File: src/rtl/ex_issue_ctrl_if.sv
// Handshake and control-word bundle between the ID stage, the EX issue
// controller and the IF/ID hazard logic.
interface ex_issue_ctrl_if;
  logic       instr_valid;
  logic [3:0] opcode;
  logic [2:0] funct_in;
  logic       zero_ex;
  logic       mem_ready;

  logic       WR;
  logic       SOUT;
  logic       WM;
  logic       RM;
  logic       NEQ;
  logic       J;
  logic       JC;
  logic       SIN;
  logic       INA;
  logic [2:0] funct;
  logic       issue_valid;
  logic       stall;
  logic       flush;
  logic       pc_sel;
  logic       mem_err;
  logic       illegal_op;
  logic [7:0] retired;

  // master: the ID stage / environment side
  modport master (
    output instr_valid, opcode, funct_in, zero_ex, mem_ready,
    input  WR, SOUT, WM, RM, NEQ, J, JC, SIN, INA, funct,
    input  issue_valid, stall, flush, pc_sel, mem_err, illegal_op, retired
  );

  // slave: the issue controller itself
  modport slave (
    input  instr_valid, opcode, funct_in, zero_ex, mem_ready,
    output WR, SOUT, WM, RM, NEQ, J, JC, SIN, INA, funct,
    output issue_valid, stall, flush, pc_sel, mem_err, illegal_op, retired
  );
endinterface

File: src/rtl/ex_issue_ctrl.sv
// EX-stage issue controller: registers the decoded control word, holds it over
// memory waits, resolves conditional jumps and drives stall/flush/pc_sel.
module ex_issue_ctrl #(
  parameter int unsigned FLUSH_CYCLES = 2,
  parameter int unsigned MEM_TIMEOUT  = 15
) (
  input logic            clock,
  input logic            reset_n,
  ex_issue_ctrl_if.slave bus
);

  typedef enum logic [1:0] {StIdle, StMemWait, StBrResolve, StFlush} state_e;

  typedef struct packed {
    logic       wr;
    logic       sout;
    logic       wm;
    logic       rm;
    logic       neq;
    logic       j;
    logic       jc;
    logic       sin;
    logic       ina;
    logic [2:0] funct;
  } ctrl_t;

  localparam logic [7:0] TmoLast   = 8'(MEM_TIMEOUT - 1);
  localparam logic [2:0] FlushLast = 3'(FLUSH_CYCLES - 1);

  state_e     state_q, state_d;
  ctrl_t      word_q, word_d;
  logic       issue_valid_q, issue_valid_d;
  logic       stall_q, stall_d;
  logic       flush_q, flush_d;
  logic       pc_sel_q, pc_sel_d;
  logic       mem_err_q, mem_err_d;
  logic       illegal_q, illegal_d;
  logic [7:0] retired_q, retired_d;
  logic [7:0] tmo_q, tmo_d;
  logic [2:0] fcnt_q, fcnt_d;

  ctrl_t dec;
  logic  dec_real;
  logic  dec_illegal;
  logic  taken;

  // Opcode decode; undefined opcodes behave as NOP apart from the sticky flag.
  always_comb begin
    dec         = '0;
    dec_real    = 1'b1;
    dec_illegal = 1'b0;
    case (bus.opcode)
      4'h0: dec_real = 1'b0;
      4'h1: begin
        dec.wr    = 1'b1;
        dec.funct = bus.funct_in;
      end
      4'h2: begin
        dec.wr    = 1'b1;
        dec.sin   = 1'b1;
        dec.funct = bus.funct_in;
      end
      4'h3: begin
        dec.rm  = 1'b1;
        dec.wr  = 1'b1;
        dec.sin = 1'b1;
      end
      4'h4: begin
        dec.wm  = 1'b1;
        dec.sin = 1'b1;
      end
      4'h5: dec.j = 1'b1;
      4'h6: dec.jc = 1'b1;
      4'h7: begin
        dec.jc  = 1'b1;
        dec.neq = 1'b1;
      end
      4'h8: dec.sout = 1'b1;
      4'h9: begin
        dec.ina = 1'b1;
        dec.wr  = 1'b1;
      end
      default: begin
        dec_real    = 1'b0;
        dec_illegal = 1'b1;
      end
    endcase
  end

  assign taken = word_q.neq ? ~bus.zero_ex : bus.zero_ex;

  // stall/flush/pc_sel are registered against the state being entered, so they
  // line up with the cycles the FSM actually spends there.
  always_comb begin
    state_d       = state_q;
    word_d        = word_q;
    issue_valid_d = issue_valid_q;
    stall_d       = 1'b0;
    flush_d       = 1'b0;
    pc_sel_d      = 1'b0;
    mem_err_d     = mem_err_q;
    illegal_d     = illegal_q;
    retired_d     = retired_q;
    tmo_d         = tmo_q;
    fcnt_d        = fcnt_q;

    unique case (state_q)
      StIdle: begin
        word_d        = '0;
        issue_valid_d = 1'b0;
        if (bus.instr_valid) begin
          word_d        = dec;
          issue_valid_d = dec_real;
          if (dec_real) retired_d = retired_q + 8'd1;
          if (dec_illegal) illegal_d = 1'b1;
          if (dec.rm || dec.wm) begin
            state_d = StMemWait;
            stall_d = 1'b1;
            tmo_d   = '0;
          end else if (dec.j) begin
            state_d  = StFlush;
            pc_sel_d = 1'b1;
            flush_d  = 1'b1;
            fcnt_d   = '0;
          end else if (dec.jc) begin
            state_d = StBrResolve;
            stall_d = 1'b1;
          end
        end
      end

      StMemWait: begin
        if (bus.mem_ready) begin
          state_d       = StIdle;
          word_d        = '0;
          issue_valid_d = 1'b0;
        end else if (tmo_q == TmoLast) begin
          state_d       = StIdle;
          word_d        = '0;
          issue_valid_d = 1'b0;
          mem_err_d     = 1'b1;
        end else begin
          stall_d = 1'b1;
          tmo_d   = tmo_q + 8'd1;
        end
      end

      StBrResolve: begin
        word_d        = '0;
        issue_valid_d = 1'b0;
        if (taken) begin
          state_d  = StFlush;
          pc_sel_d = 1'b1;
          flush_d  = 1'b1;
          fcnt_d   = '0;
        end else begin
          state_d = StIdle;
        end
      end

      StFlush: begin
        word_d        = '0;
        issue_valid_d = 1'b0;
        if (fcnt_q == FlushLast) begin
          state_d = StIdle;
        end else begin
          flush_d = 1'b1;
          fcnt_d  = fcnt_q + 3'd1;
        end
      end

      default: state_d = StIdle;
    endcase
  end

  always_ff @(posedge clock or negedge reset_n) begin
    if (!reset_n) begin
      state_q       <= StIdle;
      word_q        <= '0;
      issue_valid_q <= 1'b0;
      stall_q       <= 1'b0;
      flush_q       <= 1'b0;
      pc_sel_q      <= 1'b0;
      mem_err_q     <= 1'b0;
      illegal_q     <= 1'b0;
      retired_q     <= '0;
      tmo_q         <= '0;
      fcnt_q        <= '0;
    end else begin
      state_q       <= state_d;
      word_q        <= word_d;
      issue_valid_q <= issue_valid_d;
      stall_q       <= stall_d;
      flush_q       <= flush_d;
      pc_sel_q      <= pc_sel_d;
      mem_err_q     <= mem_err_d;
      illegal_q     <= illegal_d;
      retired_q     <= retired_d;
      tmo_q         <= tmo_d;
      fcnt_q        <= fcnt_d;
    end
  end

  assign bus.WR          = word_q.wr;
  assign bus.SOUT        = word_q.sout;
  assign bus.WM          = word_q.wm;
  assign bus.RM          = word_q.rm;
  assign bus.NEQ         = word_q.neq;
  assign bus.J           = word_q.j;
  assign bus.JC          = word_q.jc;
  assign bus.SIN         = word_q.sin;
  assign bus.INA         = word_q.ina;
  assign bus.funct       = word_q.funct;
  assign bus.issue_valid = issue_valid_q;
  assign bus.stall       = stall_q;
  assign bus.flush       = flush_q;
  assign bus.pc_sel      = pc_sel_q;
  assign bus.mem_err     = mem_err_q;
  assign bus.illegal_op  = illegal_q;
  assign bus.retired     = retired_q;

endmodule

File: src/flat_wrapper.sv
// flat-port wrapper written by rule: the top's interface ports become plain ports
module ex_issue_ctrl_flat 
#(
  parameter int unsigned FLUSH_CYCLES = 2,
  parameter int unsigned MEM_TIMEOUT  = 15
)
  (clock, reset_n, bus_instr_valid, bus_opcode, bus_funct_in, bus_zero_ex, bus_mem_ready, bus_WR, bus_SOUT, bus_WM, bus_RM, bus_NEQ, bus_J, bus_JC, bus_SIN, bus_INA, bus_funct, bus_issue_valid, bus_stall, bus_flush, bus_pc_sel, bus_mem_err, bus_illegal_op, bus_retired);
  ex_issue_ctrl_if bus_i ();
  input logic clock;
  input logic reset_n;
  input wire logic [$bits(bus_i.instr_valid)-1:0] bus_instr_valid;
  input wire logic [$bits(bus_i.opcode)-1:0] bus_opcode;
  input wire logic [$bits(bus_i.funct_in)-1:0] bus_funct_in;
  input wire logic [$bits(bus_i.zero_ex)-1:0] bus_zero_ex;
  input wire logic [$bits(bus_i.mem_ready)-1:0] bus_mem_ready;
  output wire logic [$bits(bus_i.WR)-1:0] bus_WR;
  output wire logic [$bits(bus_i.SOUT)-1:0] bus_SOUT;
  output wire logic [$bits(bus_i.WM)-1:0] bus_WM;
  output wire logic [$bits(bus_i.RM)-1:0] bus_RM;
  output wire logic [$bits(bus_i.NEQ)-1:0] bus_NEQ;
  output wire logic [$bits(bus_i.J)-1:0] bus_J;
  output wire logic [$bits(bus_i.JC)-1:0] bus_JC;
  output wire logic [$bits(bus_i.SIN)-1:0] bus_SIN;
  output wire logic [$bits(bus_i.INA)-1:0] bus_INA;
  output wire logic [$bits(bus_i.funct)-1:0] bus_funct;
  output wire logic [$bits(bus_i.issue_valid)-1:0] bus_issue_valid;
  output wire logic [$bits(bus_i.stall)-1:0] bus_stall;
  output wire logic [$bits(bus_i.flush)-1:0] bus_flush;
  output wire logic [$bits(bus_i.pc_sel)-1:0] bus_pc_sel;
  output wire logic [$bits(bus_i.mem_err)-1:0] bus_mem_err;
  output wire logic [$bits(bus_i.illegal_op)-1:0] bus_illegal_op;
  output wire logic [$bits(bus_i.retired)-1:0] bus_retired;
  assign bus_i.instr_valid = bus_instr_valid;
  assign bus_i.opcode = bus_opcode;
  assign bus_i.funct_in = bus_funct_in;
  assign bus_i.zero_ex = bus_zero_ex;
  assign bus_i.mem_ready = bus_mem_ready;
  assign bus_WR = bus_i.WR;
  assign bus_SOUT = bus_i.SOUT;
  assign bus_WM = bus_i.WM;
  assign bus_RM = bus_i.RM;
  assign bus_NEQ = bus_i.NEQ;
  assign bus_J = bus_i.J;
  assign bus_JC = bus_i.JC;
  assign bus_SIN = bus_i.SIN;
  assign bus_INA = bus_i.INA;
  assign bus_funct = bus_i.funct;
  assign bus_issue_valid = bus_i.issue_valid;
  assign bus_stall = bus_i.stall;
  assign bus_flush = bus_i.flush;
  assign bus_pc_sel = bus_i.pc_sel;
  assign bus_mem_err = bus_i.mem_err;
  assign bus_illegal_op = bus_i.illegal_op;
  assign bus_retired = bus_i.retired;
  ex_issue_ctrl #(.FLUSH_CYCLES(FLUSH_CYCLES), .MEM_TIMEOUT(MEM_TIMEOUT)) u_core (.clock(clock), .reset_n(reset_n), .bus(bus_i));
endmodule
File: config.mk
export PLATFORM = asap7
export DESIGN_NAME = ex_issue_ctrl_flat
export DESIGN_NICKNAME = d
export VERILOG_FILES = /design/src/rtl/ex_issue_ctrl_if.sv /design/src/rtl/ex_issue_ctrl.sv /design/src/flat_wrapper.sv
export SDC_FILE = /design/constraint.sdc
export NUM_CORES = 1
export LEC_CHECK = 0
export BUFFER_PORTS_ARGS = -buffer_cell BUFx3_ASAP7_75t_R
export CELL_PAD_IN_SITES_DETAIL_PLACEMENT = 0
export CELL_PAD_IN_SITES_GLOBAL_PLACEMENT = 1
export CORE_UTILIZATION = 46
export CORNER = TC
export CTS_CLUSTER_SIZE = 10
export DETAILED_ROUTE_END_ITERATION = 8
export PLACE_DENSITY_LB_ADDON = 0.3
export SLEW_MARGIN = 25
export SYNTH_ARGS = -nofsm -noshare
export SYNTH_HDL_FRONTEND = slang
export SYNTH_SLANG_ARGS = --single-unit
File: constraint.sdc
# times in ps, capacitances in fF
create_clock -name clock -period 390 [get_ports clock]
set_clock_uncertainty 15 [all_clocks]
set_input_delay 58.5 -clock clock [delete_from_list [all_inputs] [get_ports clock]]
set_output_delay 58.5 -clock clock [all_outputs]
set_load 5 [all_outputs]
==> flow_summary.ini <==
[drt]
wl_per_cell_um = 1.563
drt-m2-wl_um = 198
drcViolationCount = 0
vias = 2092
dr.pass1.iters = 2
routed_wl_um = 525
wl_m3_um = 258
drt_iter0_markers = 23
wl_m4_um = 48
ant_nets = 0
via_per_inst = 6.226

[clock_network]
postCtsSetupBuffers = 0
htree_levels = 2
cts_buffers = 5
clk_pin_slew_ps = 34
cts_tree = done
clk_path_buf_depth = 2
worstSkewPairLatency_ps = 52
cts_hold_buf = 0
clock_sinks = 39
cts_resized = 0
root_buffer = BUFx2

[die]
initial_core_util_pct = 47.67
core_sq_um = 63.00
fp.dieW_um = 10.08
std_cell_rows = 29
io-pin-count = 38
die_area_sq_um = 101.6
die_h_um = 10.08

[setup_path]
crit_type = reg2reg
cp_max_fo = 9
critPathLaunchType = flop
ff2ff_path_depth = 5
reg2reg_from = u_core.state_q[1]
cp.arrival_ps = 335
r2r-end = u_core.bus.retired[7]
critPathCaptureType = flop
crit_required_ps = 410
rrSetupSlack_ps = 75

[sta]
fmax_ghz = 3.170
whs_ps = -0.8101
worstMarginPinSlew_ps = 125.5
slew_headroom_pct = 60.79
rsz0062_at_grt = false
hold_viol = 1
finalSetupTns_ps = 0
period_needed_ps = 315.4
drv_slew = 0
setup_viol = 0
fin_crit_sh_pct = 80.88

[hold_path]
holdCritPathClass = in2async

[yosys]
ys_ff_latch = 39
postSynthAreaPerCell_sq_um = 0.1494
syn-cell-area_sq_um = 30.04
synth.distinct_cells = 34
ys.flop_type = DFFASRHQNx1
yosys_warnings = 1
syn_inst = 201
synthArstFlopShare_pct = 100.0
synth_seq_area_share_pct = 49.22

[layout]
finalNetCount = 289
fin_cells = 336
drive_above_1_share_pct = 27.70
layout_commonest_cell = INVx1
fin_area_sq_um = 36.65
mostFrequentLayoutCells = 41 x INVx1, 39 x DFFASRHQNx1, 39 x TIEHIx1
n_antenna_cell = 0
final_util_pct = 58.18
syn_to_final_growth_pct = 22.04

[grt]
overflow = 0
grt_pass1_wl_um = 889
grt_start_max_net_pins = 40
grt_usage_pct = 6.763
grt_pass1_vias = 2039

[pwr]
pwr-share-comb_pct = 42.7
leakagePower_nw = 25.50
power.share.clock_pct = 16.6
switching_power_uw = 163.7
powerDensity_nw_per_um2 = 10810
peakVddDrop_mv = 2.102
switching_share_pct = 41.29
cellInternalPower_uw = 232.7
seqPwrFrac_pct = 40.7

[place]
numPlacedInstances = 328
place.gp.congestion = 0.5309
io_buffers = 37
placed_area_sq_um = 35.94
dpl.hpwl_um = 394.6

[status]
status = finished with violations
failed_checks = hold timing

[run]
max_cap_viol_count = 0
## stage by stage
step | power [mW] | setup WS [ps]
2_1_floorplan | 0.3027 | 99.30
3_3_place_gp | 0.3334 | 79.86
3_5_place_dp | 0.3347 | 77.78
4_1_cts | 0.3992 | 75.73
5_1_grt | 0.4120 | 63.31
6_report | 0.3964 | 74.58
## Yosys cell counts, types with 2 or more instances
library cell  count  area [sq um]
OA211x2           2        0.2333
OR4x1             4        0.4082
NOR2x1            5        0.4374
XNOR2x2           6        0.9623
NAND2x1           7        0.6124
OAI21x1          12         1.400
AO21x1           11        0.9623
AND4x1            4        0.4082
OR2x2             4        0.3499
AOI21x1           4        0.4666
XNOR2x1           2        0.3499
AND2x2            8        0.6998
AND4x2            2        0.2333
OR3x1             7        0.6124
AO221x1           3        0.4374
AO22x1            2        0.2624
BUFx6f            3        0.4374
AO32x1           11         1.283
BUFx3             3        0.2624
OR4x2             4        0.4666
DFFASRHQNx1      39         14.78
AND3x1            6        0.5249
INVx1            41         1.793
## how the worst max path moves through the flow
stage / startpoint / end / slack (ps) / depth (start not counted)
after global placement: u_core.state_q[1] / u_core.bus.retired[7] / 80 / 5
after global routing: u_core.state_q[1] / u_core.tmo_q[6] / 63 / 5
final: u_core.state_q[1] / u_core.bus.retired[7] / 75 / 5
after detailed placement: u_core.state_q[1] / u_core.bus.retired[7] / 78 / 5
after floorplan: u_core.state_q[0] / u_core.bus.retired[7] / 99 / 6
after CTS: u_core.state_q[1] / u_core.bus.retired[7] / 76 / 5
## critical path: stages, from the launching register on
cell	delay (ps)
DFFASRHQNx1	93
AND3x4	46
NAND3x2	17
OR4x2	56
OR5x1	55
XNOR2x1	14
## per-layer routing
metal / GRT usage, % / share of wire, % / up-vias
M1: - / - / 796
M2: 14.75 / 38 / 1150
M3: 13.57 / 49 / 122
M4: 2.717 / 9.1 / 24
M5: 2.113 / 3.8 / 0
M6: 0 / 0 / 0
M7: 0 / 0 / -
## cell families after synthesis
logic type,after synthesis,synth area share (%)
other cells,1,0.1456
buf+inv,48,8.544
xor+xnor,9,4.903
simple gates,55,18.25
compound gates,49,18.93
flops,39,49.22
## power by group through the flow
stage,combinational [mW],clock (mW),sequential (mW)
floorplan,0.147,0,0.155
global placement,0.169,0,0.165
detailed placement,0.170,0,0.165
CTS,0.170,0.0672,0.162
global route,0.177,0.0703,0.164
finish,0.169,0.0658,0.161
## sequential cells by signal, indices dropped and copies added, names as in the netlist, 2 cells and up
| signal | count |
|---|---|
| u_core.fcnt_q | 3 |
| u_core.state_q | 2 |
| u_core.bus.retired | 8 |
| u_core.tmo_q | 8 |
| u_core.bus.funct | 3 |
## final cells by class
type	instances	area (sq um)
multi-input cells	113	12.64
repair buffers	38	3.324
fillers	360	26.35
clock buffers	8	0.7144
well taps	58	1.691
tie cells	39	1.706
inverters	41	1.793
flip-flops and latches	39	14.78
Power figures use the tool's default switching activity.
